`config.mk`:
```
export PLATFORM = ihp-sg13g2
export DESIGN_NAME = multicycle_step_sequencer
export DESIGN_NICKNAME = d
export VERILOG_FILES = /design/src/rtl/multicycle_step_sequencer_pkg.sv /design/src/rtl/multicycle_step_sequencer_mem_wait_timer.sv /design/src/rtl/multicycle_step_sequencer.sv
export SDC_FILE = /design/constraint.sdc
export NUM_CORES = 1
export LEC_CHECK = 0
export ABC_AREA = 1
export BUFFER_PORTS_ARGS = -buffer_cell sg13g2_buf_4
export CELL_PAD_IN_SITES_DETAIL_PLACEMENT = 1
export CELL_PAD_IN_SITES_GLOBAL_PLACEMENT = 2
export CORE_UTILIZATION = 35
export CTS_CLUSTER_SIZE = 8
export DETAILED_ROUTE_END_ITERATION = 16
export PLACE_DENSITY_LB_ADDON = 0.1
export SYNTH_ARGS = -nofsm -noshare
export SYNTH_HDL_FRONTEND = slang
export SYNTH_SLANG_ARGS = --single-unit
```
`constraint.sdc`:
```
create_clock -name clk -period 2.21 [get_ports clk]
set_input_delay 0.442 -clock clk [delete_from_list [all_inputs] [get_ports clk]]
set_output_delay 0.442 -clock clk [all_outputs]
set_load 0.02 [all_outputs]
```
`src/rtl/multicycle_step_sequencer_pkg.sv`:
```
// Shared control definitions for the multi-cycle core: sequencer states, fault codes,
// the memory timeout default and the decoder's ALU-source / write-back-source codes.
package multicycle_step_sequencer_pkg;

  typedef enum logic [2:0] {
    ST_FETCH  = 3'd0,
    ST_DECODE = 3'd1,
    ST_EXEC   = 3'd2,
    ST_MEM    = 3'd3,
    ST_WB     = 3'd4,
    ST_HALT   = 3'd5,
    ST_FAULT  = 3'd6
  } state_t;

  typedef enum logic [1:0] {
    FAULT_NONE        = 2'b00,
    FAULT_MEM_TIMEOUT = 2'b01,
    FAULT_ILLEGAL     = 2'b10
  } fault_code_t;

  localparam int unsigned MEM_TIMEOUT_DEFAULT = 255;

  typedef enum logic [1:0] {
    ALU_SRC_RS2 = 2'd0,
    ALU_SRC_IMM = 2'd1,
    ALU_SRC_PC  = 2'd2
  } alu_src_t;

  typedef enum logic [1:0] {
    WB_SRC_ALU = 2'd0,
    WB_SRC_MEM = 2'd1,
    WB_SRC_PC4 = 2'd2,
    WB_SRC_IMM = 2'd3
  } wb_src_t;

endpackage

```
`src/rtl/multicycle_step_sequencer_mem_wait_timer.sv`:
```
// Memory-wait counter: cleared while no request is outstanding, counts unacked request
// cycles and flags expiry in the cycle that would reach LIMIT.
module mem_wait_timer #(
  parameter int unsigned LIMIT = 255
) (
  input  logic clk,
  input  logic reset_n,
  input  logic clear,
  input  logic inc,
  output logic expire
);

  localparam int unsigned W = (LIMIT < 2) ? 1 : $clog2(LIMIT);

  logic [W-1:0] count;

  always_ff @(posedge clk or negedge reset_n) begin
    if (!reset_n) begin
      count <= '0;
    end else if (clear) begin
      count <= '0;
    end else if (inc) begin
      count <= count + 1'b1;
    end
  end

  // Expiry is raised in the LIMIT-th unacked cycle so the FSM leaves on that edge.
  assign expire = inc && (count == W'(LIMIT - 1));

endmodule

```
`src/rtl/multicycle_step_sequencer.sv`:
```
// Multi-cycle instruction sequencer: FETCH/DECODE/EXEC/MEM/WB over a single shared
// memory port, with halt at instruction boundaries and sticky fault reporting.
module multicycle_step_sequencer
  import multicycle_step_sequencer_pkg::*;
#(
  parameter int unsigned MEM_TIMEOUT = MEM_TIMEOUT_DEFAULT,
  parameter int unsigned CNT_W       = 32
) (
  input  logic             clk,
  input  logic             reset_n,
  input  logic             should_read_mem,
  input  logic             should_write_mem,
  input  logic             should_write_reg,
  input  logic             instr_legal,
  input  logic             mem_ack,
  input  logic             halt_req,
  output logic             mem_req,
  output logic             mem_is_data,
  output logic             mem_we,
  output logic             instr_latch_en,
  output logic             reg_write_en,
  output logic             pc_write_en,
  output logic             halted,
  output logic             fault,
  output logic [1:0]       fault_code,
  output logic [CNT_W-1:0] retired_count
);

  state_t      state, state_nxt;
  fault_code_t fault_q;

  logic mem_req_c, is_data_c, we_c, latch_c, reg_we_c, pc_we_c, halted_c, fault_c;
  logic set_timeout, set_illegal, instr_end;
  logic wait_inc, wait_clear, wait_expire;

  assign wait_inc   = ((state == ST_FETCH) || (state == ST_MEM)) && !mem_ack;
  assign wait_clear = !wait_inc;

  mem_wait_timer #(
    .LIMIT (MEM_TIMEOUT)
  ) u_wait_timer (
    .clk     (clk),
    .reset_n (reset_n),
    .clear   (wait_clear),
    .inc     (wait_inc),
    .expire  (wait_expire)
  );

  always_ff @(posedge clk or negedge reset_n) begin
    if (!reset_n) begin
      state         <= ST_FETCH;
      fault_q       <= FAULT_NONE;
      retired_count <= '0;
    end else begin
      state <= state_nxt;
      if (set_timeout) begin
        fault_q <= FAULT_MEM_TIMEOUT;
      end else if (set_illegal) begin
        fault_q <= FAULT_ILLEGAL;
      end
      if (pc_we_c) begin
        retired_count <= retired_count + 1'b1;
      end
    end
  end

  always_comb begin
    state_nxt   = state;
    mem_req_c   = 1'b0;
    is_data_c   = 1'b0;
    we_c        = 1'b0;
    latch_c     = 1'b0;
    reg_we_c    = 1'b0;
    pc_we_c     = 1'b0;
    halted_c    = 1'b0;
    fault_c     = 1'b0;
    set_timeout = 1'b0;
    set_illegal = 1'b0;
    instr_end   = 1'b0;
    case (state)
      ST_FETCH: begin
        mem_req_c = 1'b1;
        if (mem_ack) begin
          latch_c   = 1'b1;
          state_nxt = ST_DECODE;
        end else if (wait_expire) begin
          set_timeout = 1'b1;
          state_nxt   = ST_FAULT;
        end
      end
      ST_DECODE: begin
        if (!instr_legal) begin
          set_illegal = 1'b1;
          state_nxt   = ST_FAULT;
        end else begin
          state_nxt = ST_EXEC;
        end
      end
      ST_EXEC: begin
        if (should_read_mem || should_write_mem) begin
          state_nxt = ST_MEM;
        end else if (should_write_reg) begin
          state_nxt = ST_WB;
        end else begin
          instr_end = 1'b1;
        end
      end
      ST_MEM: begin
        mem_req_c = 1'b1;
        is_data_c = 1'b1;
        // A read flag takes precedence, so a read+write instruction never strobes mem_we.
        we_c      = should_write_mem && !should_read_mem;
        if (mem_ack) begin
          if (should_read_mem) begin
            state_nxt = ST_WB;
          end else begin
            instr_end = 1'b1;
          end
        end else if (wait_expire) begin
          set_timeout = 1'b1;
          state_nxt   = ST_FAULT;
        end
      end
      ST_WB: begin
        reg_we_c  = 1'b1;
        instr_end = 1'b1;
      end
      ST_HALT: begin
        halted_c = 1'b1;
        if (!halt_req) begin
          state_nxt = ST_FETCH;
        end
      end
      ST_FAULT: begin
        fault_c = 1'b1;
      end
      default: begin
        state_nxt = ST_FETCH;
      end
    endcase
    if (instr_end) begin
      pc_we_c   = 1'b1;
      state_nxt = halt_req ? ST_HALT : ST_FETCH;
    end
  end

  // Reset sits in FETCH, so outputs are masked by reset_n to drop mem_req asynchronously.
  assign mem_req        = mem_req_c & reset_n;
  assign mem_is_data    = is_data_c & reset_n;
  assign mem_we         = we_c      & reset_n;
  assign instr_latch_en = latch_c   & reset_n;
  assign reg_write_en   = reg_we_c  & reset_n;
  assign pc_write_en    = pc_we_c   & reset_n;
  assign halted         = halted_c  & reset_n;
  assign fault          = fault_c   & reset_n;
  assign fault_code     = fault_q;

endmodule

```
Word level (Yosys, flattened, before mapping)
Index checks and enable logic that the tools add are counted.
- output and inout port bits: 42
- bits in writable memories: 0
- ROM bits: 0
- logic and storage cells: 70
- register bits: 45
- memories: 0
- bits in latches: 0
- eq/ne operators: 11
- order comparisons: 0
- multipliers: 0
- shift operators: 0
- bitwise operators: 8
- $add $sub $neg: 2
- div/mod/pow operators: 0
- muxes and demuxes: 33
- reductions and logical operators: 12
- operators by type and width (kind ; count):
    adder 32 x 1 -> 32 bit, second input constant ; 1
    two-way mux 3 bit ; 10
    two-way mux 1 bit ; 18
    case mux 3 bit (6 select lines) ; 1
    equality test 3 bit, second input constant ; 3
    adder 8 x 1 -> 8 bit, second input constant ; 1
    bitwise AND 1 bit ; 8
    equality test 8 bit, second input constant ; 1
    two-way mux 8 bit ; 1
    != test 4 bit, second input constant ; 2
    equality test 3 x 2 -> 1 bit, second input constant ; 2
    two-way mux 2 bit ; 2
    AND reduction 4 bit ; 1
    OR reduction 2 bit ; 2
    equality test 3 x 1 -> 1 bit, second input constant ; 1
    logical AND 1 bit ; 3
    zero test 3 bit ; 1
    != test 3 bit, second input constant ; 1
    case mux 1 bit (3 select lines) ; 1
    zero test 1 bit ; 2
    logical OR 1 bit ; 2
    != test 2 x 1 -> 1 bit, second input constant ; 1
    nonzero test 2 bit ; 1

Longest topological paths before layout
Gate-level depths: netlist of run 1.
- depth in word-level cells: 8
- depth in mapped cells: 13

Hierarchy
A second synthesis of run 1 with hierarchy kept.
- cells, all modules: 240
- area, all modules: 3939.0 sq um
- by module, submodules not included (module ; instances ; cells an instance ; area an instance (sq um)):
    multicycle_step_sequencer ; 1 ; 189 ; 3204.2
    mem_wait_timer ; 1 ; 51 ; 734.8

Least setup slack after synthesis of run 1
OpenSTA, ideal clock, no wires.
- kind: input-to-reg
- start: input should_read_mem
- end: register retired_count[30]
- buffers on the path: 0
- stages on the path: 9
- data required time: 2085 ps
- data arrival time: 1713 ps
- slack: 373 ps
- path through: nor2_1 -> nand3_1 -> nand2_2 -> nand4_1 -> nor3_2 -> nand4_1 -> nor3_2 -> nand3_1 -> xnor2_1
- longest elaborated chain between the ends: 4
- elaborated cells on any way between the ends: 6
- ends and longest elaborated chain (element ; RTL line ; text):
    start: declaration ; multicycle_step_sequencer.sv:11 ; input logic should_read_mem,
    two-way mux 1 bit / logical OR 1 bit (equally long branches) ; multicycle_step_sequencer.sv:114, multicycle_step_sequencer.sv:100 ;
    two-way mux 1 bit, on equally long branches ; multicycle_step_sequencer.sv:113, multicycle_step_sequencer.sv:100 ;
    case mux 1 bit (3 select lines) * ; multicycle_step_sequencer.sv:80 ; case (state)
    two-way mux 1 bit * ; multicycle_step_sequencer.sv:141 ; if (instr_end) begin
    end signal: assignment ; multicycle_step_sequencer.sv:62 ; retired_count <= retired_count + 1'b1;
    end: declaration ; multicycle_step_sequencer.sv:26 ; output logic [CNT_W-1:0] retired_count
Mark *: on every way between the ends. The rest lies on a longest branch, timed or not.
A chain may end at the register's enable or synchronous reset.

Worst setup path after layout of run 1
- start: register state[1]
- end: output pc_write_en
- longest elaborated chain between the ends: 4
- elaborated cells on any way between the ends: 6
- ends and longest elaborated chain (element ; RTL line ; text):
    start: declaration ; multicycle_step_sequencer.sv:29 ; state_t state, state_nxt;
    start signal: assignment ; multicycle_step_sequencer.sv:55 ; state <= state_nxt;
    equality test 3 bit / equality test 3 x 2 -> 1 bit (equally long branches) ; multicycle_step_sequencer.sv:80 ;
    case mux 1 bit (3 select lines) * ; multicycle_step_sequencer.sv:80 ;
    two-way mux 1 bit * ; multicycle_step_sequencer.sv:141 ;
    bitwise AND 1 bit * ; multicycle_step_sequencer.sv:153 ; assign pc_write_en = pc_we_c & reset_n;
    end: declaration ; multicycle_step_sequencer.sv:22 ; output logic pc_write_en,
Marked as above.

==> results.toml, run 1 <==
[outcome]
status = "finished, final reports clean"

[sta]
rsz0062_at_grt = "no"
slew_violations = 0
max_slew_margin_pct = 90.56
timing.fmax_mhz = 564.4
drv_fanout = 0
worst_slack_ns = 0.4383
fin_worst_skew_ns = 0.005976
fin_crit_sh_pct = 80.17
setup_viol = 0
hold_viol_final = 0
tightestPinTransition_ns = 0.2366
setup-tns-final_ns = 0
min_period_ns = 1.772

[synthesis]
synth_comb_area_leader = "simple AND/OR/NAND/NOR gates"
synth.area.mux_share_pct = 0
synth.cell_area_sq_um = 3839
synth.distinct_cells = 21
syn_inst = 230
yosysSeqAreaShare_pct = 57.42
yosys_register_bits = 45
synth_compound_area_share_pct = 4.112
synthSimpleGateAreaFrac_pct = 25.24
avgSynthCellArea_sq_um = 16.69
synthXorXnorAreaFrac_pct = 7.940
synth_fp_nets = 238
ys.flop_type = "dfrbpq_1"
yosys_warnings = 1

[power]
swShare_pct = 13.51
pwr-share-clk_pct = 23.1
p_int_mw = 1.236
ir_worst_vdd_mv = 3.634
p_leak_nw = 365.2
switchingPower_mw = 0.1931
powerDensity_nw_per_um2 = 300.2
p_seq_share_pct = 75.1
combPwrFrac_pct = 1.8

[route]
routed_via_density = 5.553
first_iter_violations = 83
drt-total-wl_um = 7173
firstDrtPassIters = 4
wire_per_inst_um = 23.91
drc = 0
ant_nets = 0
metal4_length_um = 27
wl_metal2_um = 3833
vias = 1666
wl_metal3_um = 3311

[final_layout]
drive_above_1_share_pct = 22.00
final_cell_mix = "buf_4, dfrbpq_1, inv_1, nor2_1, nand2_1"
antenna_cells = 0
layout_commonest_cell = "buf_4"
area_delta_synth_final_pct = 24.05
fin_nets = 307
n_fill_cell = 742

[grt]
overflow = 0
grt_pass1_wl_um = 11760
antenna_found_initial = 0
grt_pass1_vias = 1904
grtUsageTotal_pct = 5.397
grt_start_max_net_pins = 9

[clocking]
clk_pin_slew_ns = 0.05
cts_max_level = 3
clkSinkCount = 45
clockBufferDepth = 2
post_cts_resized = 0
hold_buffers = 0
clock_latency_ns = 0.23
cts_made_buffers = 9
cts-root-buf = "buf_4"
cts_tree = "done"
postCtsSetupBuffers = 0

[worst_setup_path]
worstRegToRegCells = 12
cpLargestDelayFamily = "buffers and inverters"
worst-path-buf-inv = 4
setup.worst_path.class = "flip-flop to output port"
path_cells = "inv_4 > nor3_2 > nand3_1 > nand2_2 > buf_1 > inv_1 > nor2_1 > buf_4"
reg2reg_slack_ns = 0.48
worst_path_max_delay_cell = "dfrbpq_1"
cp-startpoint = "state[1]"
required_ns = 1.77
timing.rr.start = "state[1]"
cp_max_fo = 7
crit_arrival_ns = 1.33
worstSetupStartpointType = "flip-flop"
max_stage_delay_ns = 0.28
endpoint_kind = "output port"
worst-path-stages = 8

[min_path]
hp-start = "u_wait_timer.count[0]"
holdPathStages = 1
hold_path_class = "flip-flop to flip-flop"

[die]
nWellTaps = 0
coreArea_sq_um = 10630
ioPinCount = 50
rows = 27
die_w_um = 139.7
dieHeight_um = 139.7
die_area_sq_um = 19530
initial_core_util_pct = 36.12

[placement]
place.gp.congestion = 0.4887
io_buffers = 49
hpwl_um = 5891
place_ws_ns = 0.2747

[run]
maxCapViolCount = 0
routing by layer:
layer	vias to the layer above	global-route usage, %	share of wire, %
Metal1	918	-	-
Metal2	742	13.29	53
Metal3	6	8.821	46
Metal4	0	0	0.38
Metal5	-	0	0
path summary, 6_finish.rpt:
kind,to
min in group asynchronous,retired_count[19]
max in group asynchronous,retired_count[7]
setup / recovery,pc_write_en
hold / removal,u_wait_timer.count[0]
hold reg to reg,u_wait_timer.count[0]
setup reg to reg,retired_count[22]
flip-flops by register name (all words and copies together) (netlist names):
| signal | count |
|---|---|
| fault_code | 2 |
| u_wait_timer.count | 8 |
| retired_count | 32 |
| state | 3 |
kinds of logic (layout without fill, tap and decap cells):
group / Yosys count / in the layout
AOI/OAI and AO/OA: 17 / 17
xor gates and xnor gates: 21 / 21
buffers and inverters: 36 / 106
DFF: 45 / 45
and+or+nand+nor: 111 / 111
cell usage after synthesis, types with 2 or more instances:
library cell | count | area (sq um)
and2_1 | 4 | 36.29
nand3_1 | 12 | 108.9
nand2_2 | 2 | 21.77
nor3_1 | 14 | 127.0
o21ai_1 | 3 | 27.22
nor3_2 | 3 | 48.99
dfrbpq_1 | 45 | 2204
nor2b_1 | 9 | 81.65
a21oi_1 | 13 | 117.9
nor4_1 | 2 | 21.77
xnor2_1 | 14 | 203.2
nand2_1 | 17 | 123.4
inv_1 | 34 | 185.1
nand4_1 | 11 | 119.8
nand2b_1 | 4 | 36.29
nor2_1 | 32 | 232.2
xor2_1 | 7 | 101.6
metrics by stage:
| stage | utilization, % | hold slack [ns] | total power, mW | cells | cell area, sq um |
|---|---|---|---|---|---|
| finish | 44.80 | 0.2878 | 1.430 | 300 | 4763 |
| global route | 44.80 | 0.3140 | 1.476 | 300 | 4763 |
| CTS | 44.80 | 0.2909 | 1.445 | 300 | 4763 |
| detailed placement | 43.42 | 0.2761 | 1.113 | 288 | 4616 |
| global placement | 43.42 | 0.2704 | 1.114 | 288 | 4616 |
| floorplan | - | 0.2546 | 1.091 | 230 | 3839 |
worst reg2reg max path, stage by stage, from the launching register on:
cell and delay, ns:
dfrbpq_1 0.28, inv_4 0.06, nor3_2 0.11, nand3_1 0.12
nand2_2 0.07, nand4_1 0.13, nor3_2 0.17, nand2_1 0.14
nor2_1 0.14, nand2_1 0.11, nor2b_1 0.13, a21oi_1 0.09
nor2_1 0.06
layout make-up:
cell class              count  area (sq um)  share of cell area [%]
flip-flops and latches     45          2205                   46.29
inverters                  36         203.2                   4.267
multi-input cells         149          1432                   30.06
clock buffers               9         130.6                   2.743
clock inverters             3         16.33                  0.3429
repair buffers             58         776.6                   16.30
power groups by stage:
| stage | registers [mW] | logic [mW] | clock network, mW |
|---|---|---|---|
| after floorplan | 1.09 | 0.00295 | 0 |
| after global placement | 1.09 | 0.0260 | 0 |
| after detailed placement | 1.09 | 0.0258 | 0 |
| after CTS | 1.07 | 0.0258 | 0.346 |
| after global routing | 1.07 | 0.0281 | 0.376 |
| final | 1.07 | 0.0252 | 0.331 |
No activity file was read; power rests on OpenSTA's default activity.
==> run 2, diff against run 1 <==
--- a/config.mk
+++ b/config.mk
@@ -9,7 +9,7 @@
 export BUFFER_PORTS_ARGS = -buffer_cell sg13g2_buf_4
 export CELL_PAD_IN_SITES_DETAIL_PLACEMENT = 1
 export CELL_PAD_IN_SITES_GLOBAL_PLACEMENT = 2
-export CORE_UTILIZATION = 35
+export CORE_UTILIZATION = 32
 export CTS_CLUSTER_SIZE = 8
 export DETAILED_ROUTE_END_ITERATION = 16
 export PLACE_DENSITY_LB_ADDON = 0.1
==> constraint.sdc (replaced) <==
create_clock -name clk -period 1.6 [get_ports clk]
set_input_delay 0.32 -clock clk [delete_from_list [all_inputs] [get_ports clk]]
set_output_delay 0.32 -clock clk [all_outputs]
set_load 0.02 [all_outputs]
==> results.toml, run 2 (same netlist as run 1, synthesis figures left out) <==
[outcome]
status = "finished, final reports clean"

[sta]
min_period_ns = 1.554
worst_slack_ns = 0.04629
max_slew_margin_pct = 89.50
drv_fanout = 0
setup-tns-final_ns = 0
fin_crit_sh_pct = 97.11
timing.fmax_mhz = 643.6
setup_viol = 0
hold_viol_final = 0
whs_ns = 0.2861
fin_worst_skew_ns = 0.004681
tightestPinTransition_ns = 0.2634
rsz0062_at_grt = "yes"
slew_violations = 0

[clocking]
cts_tree = "done"
clkSinkCount = 45
clk_pin_slew_ns = 0.05
clock_latency_ns = 0.23
cts-root-buf = "buf_4"
cts_max_level = 3
clockBufferDepth = 2
cts_made_buffers = 9

[final_layout]
antenna_cells = 0
area_delta_synth_final_pct = 30.06
largest_reg_flops = 32
final_cell_count_no_fill = 322
postLayoutCellArea_sq_um = 4993
layout_commonest_cell = "buf_4"
final_cell_mix = "buf_4, dfrbpq_1, inv_1, nor2_1, buf_1"
largestRegisters = "retired_count x32, u_wait_timer.count x8, state x3"
n_fill_cell = 807
drive_above_1_share_pct = 25.78
top_register = "retired_count"
fin_nets = 329
fin_util_pct = 43.30

[worst_setup_path]
worst-path-buf-inv = 1
crit_arrival_ns = 1.66
required_ns = 1.71
cp_max_fo = 5
setup.worst_path.class = "flip-flop to flip-flop"
cp_common_cell = "nor3_2"
worstSetupStartpointType = "flip-flop"
cp-startpoint = "state[1]"
endpoint_kind = "flip-flop"
max_stage_delay_ns = 0.23
path_cells = "inv_4 > nor3_2 > nand3_1 > nand2_2 > nand4_1 > nor3_2 > nand4_1 > nor3_2 > nand3_1 > xnor2_1"
cpLargestDelayFamily = "simple AND/OR/NAND/NOR gates"
timing.rr.start = "state[1]"
worst_path_max_delay_cell = "dfrbpq_2"

[route]
first_iter_violations = 50
wire_per_inst_um = 23.85
vias = 1732
drt-total-wl_um = 7681
ant_nets = 0
drc = 0
firstDrtPassIters = 4
routed_via_density = 5.379

[power]
powerDensity_nw_per_um2 = 396.8
power_mw = 1.981
p_leak_nw = 407.4
ir_worst_vdd_mv = 5.793

[placement]
dpl.cell_count = 303
io_buffers = 49
placed_cell_area_sq_um = 4730
place_ws_ns = -0.03073
hpwl_um = 6125
place.gp.congestion = 0.4975

[die]
die_area_sq_um = 20890
dieHeight_um = 144.5
nWellTaps = 0
coreArea_sq_um = 11530
initial_core_util_pct = 33.29
rows = 28
die_w_um = 144.5
ioPinCount = 50

[run]
maxCapViolCount = 0

[grt]
overflow = 0
grtUsageTotal_pct = 5.309
grt_pass1_wl_um = 12430
antenna_found_initial = 0
grt_pass1_vias = 1984
grt_start_max_net_pins = 9

[min_path]
hold_path_class = "flip-flop to flip-flop"
hp-start = "u_wait_timer.count[0]"
## run 2: cell types whose count changed in the layout (fill, tap and decap cells not counted), sizes merged
cell / previous run / this run
buf: 67 / 89
## run 2: path summary, 6_finish.rpt
check,end,slack (ns),cells after the start
max,retired_count[30],0.05,10
min,u_wait_timer.count[0],0.29,1
max reg2reg,retired_count[30],0.05,10
min reg2reg,u_wait_timer.count[0],0.29,1
max in group asynchronous,retired_count[6],0.60,4
min in group asynchronous,fault_code[0],0.30,1
## run 2: worst reg2reg max path, stage delays in order (launching register included)
cell and delay (ns):
dfrbpq_2 0.23, inv_4 0.04, nor3_2 0.09, nand3_1 0.11, nand2_2 0.07, nand4_1 0.18
nor3_2 0.15, nand4_1 0.18, nor3_2 0.13, nand3_1 0.14, xnor2_1 0.11
## run 2: repair_timing
action / CTS / global route
endpoints found under the setup margin: 1 / 14
pin swaps: 0 / 5
hold buffers: 0 / 0
gates resized for setup: 1 / 14
setup buffers: 0 / 7
## run 2: area by class of cell
type                    count  area [sq um]  share of cell area, %
flip-flops and latches     45          2212                  44.29
multi-input cells         149          1473                  29.51
repair buffers             80         958.0                  19.19
inverters                  36         203.2                  4.070
clock buffers               9         130.6                  2.616
clock inverters             3         16.33                 0.3270
## run 2: layer usage
layer / vias to the layer above / wire length (um) / GRT usage (%)
Metal4: 0 / 26 / 0
Metal2: 767 / 4026 / 12.66
Metal5: - / 0 / 0
Metal3: 4 / 3627 / 8.993
Metal1: 961 / - / -
## run 2: report_power, final
| part | total (mW) | switching [mW] | internal, mW |
|---|---|---|---|
| Sequential | 1.48 | 0 | 1.48 |
| Combinational | 0.0366 | 0.0233 | 0.0132 |
| Clock | 0.461 | 0.249 | 0.212 |
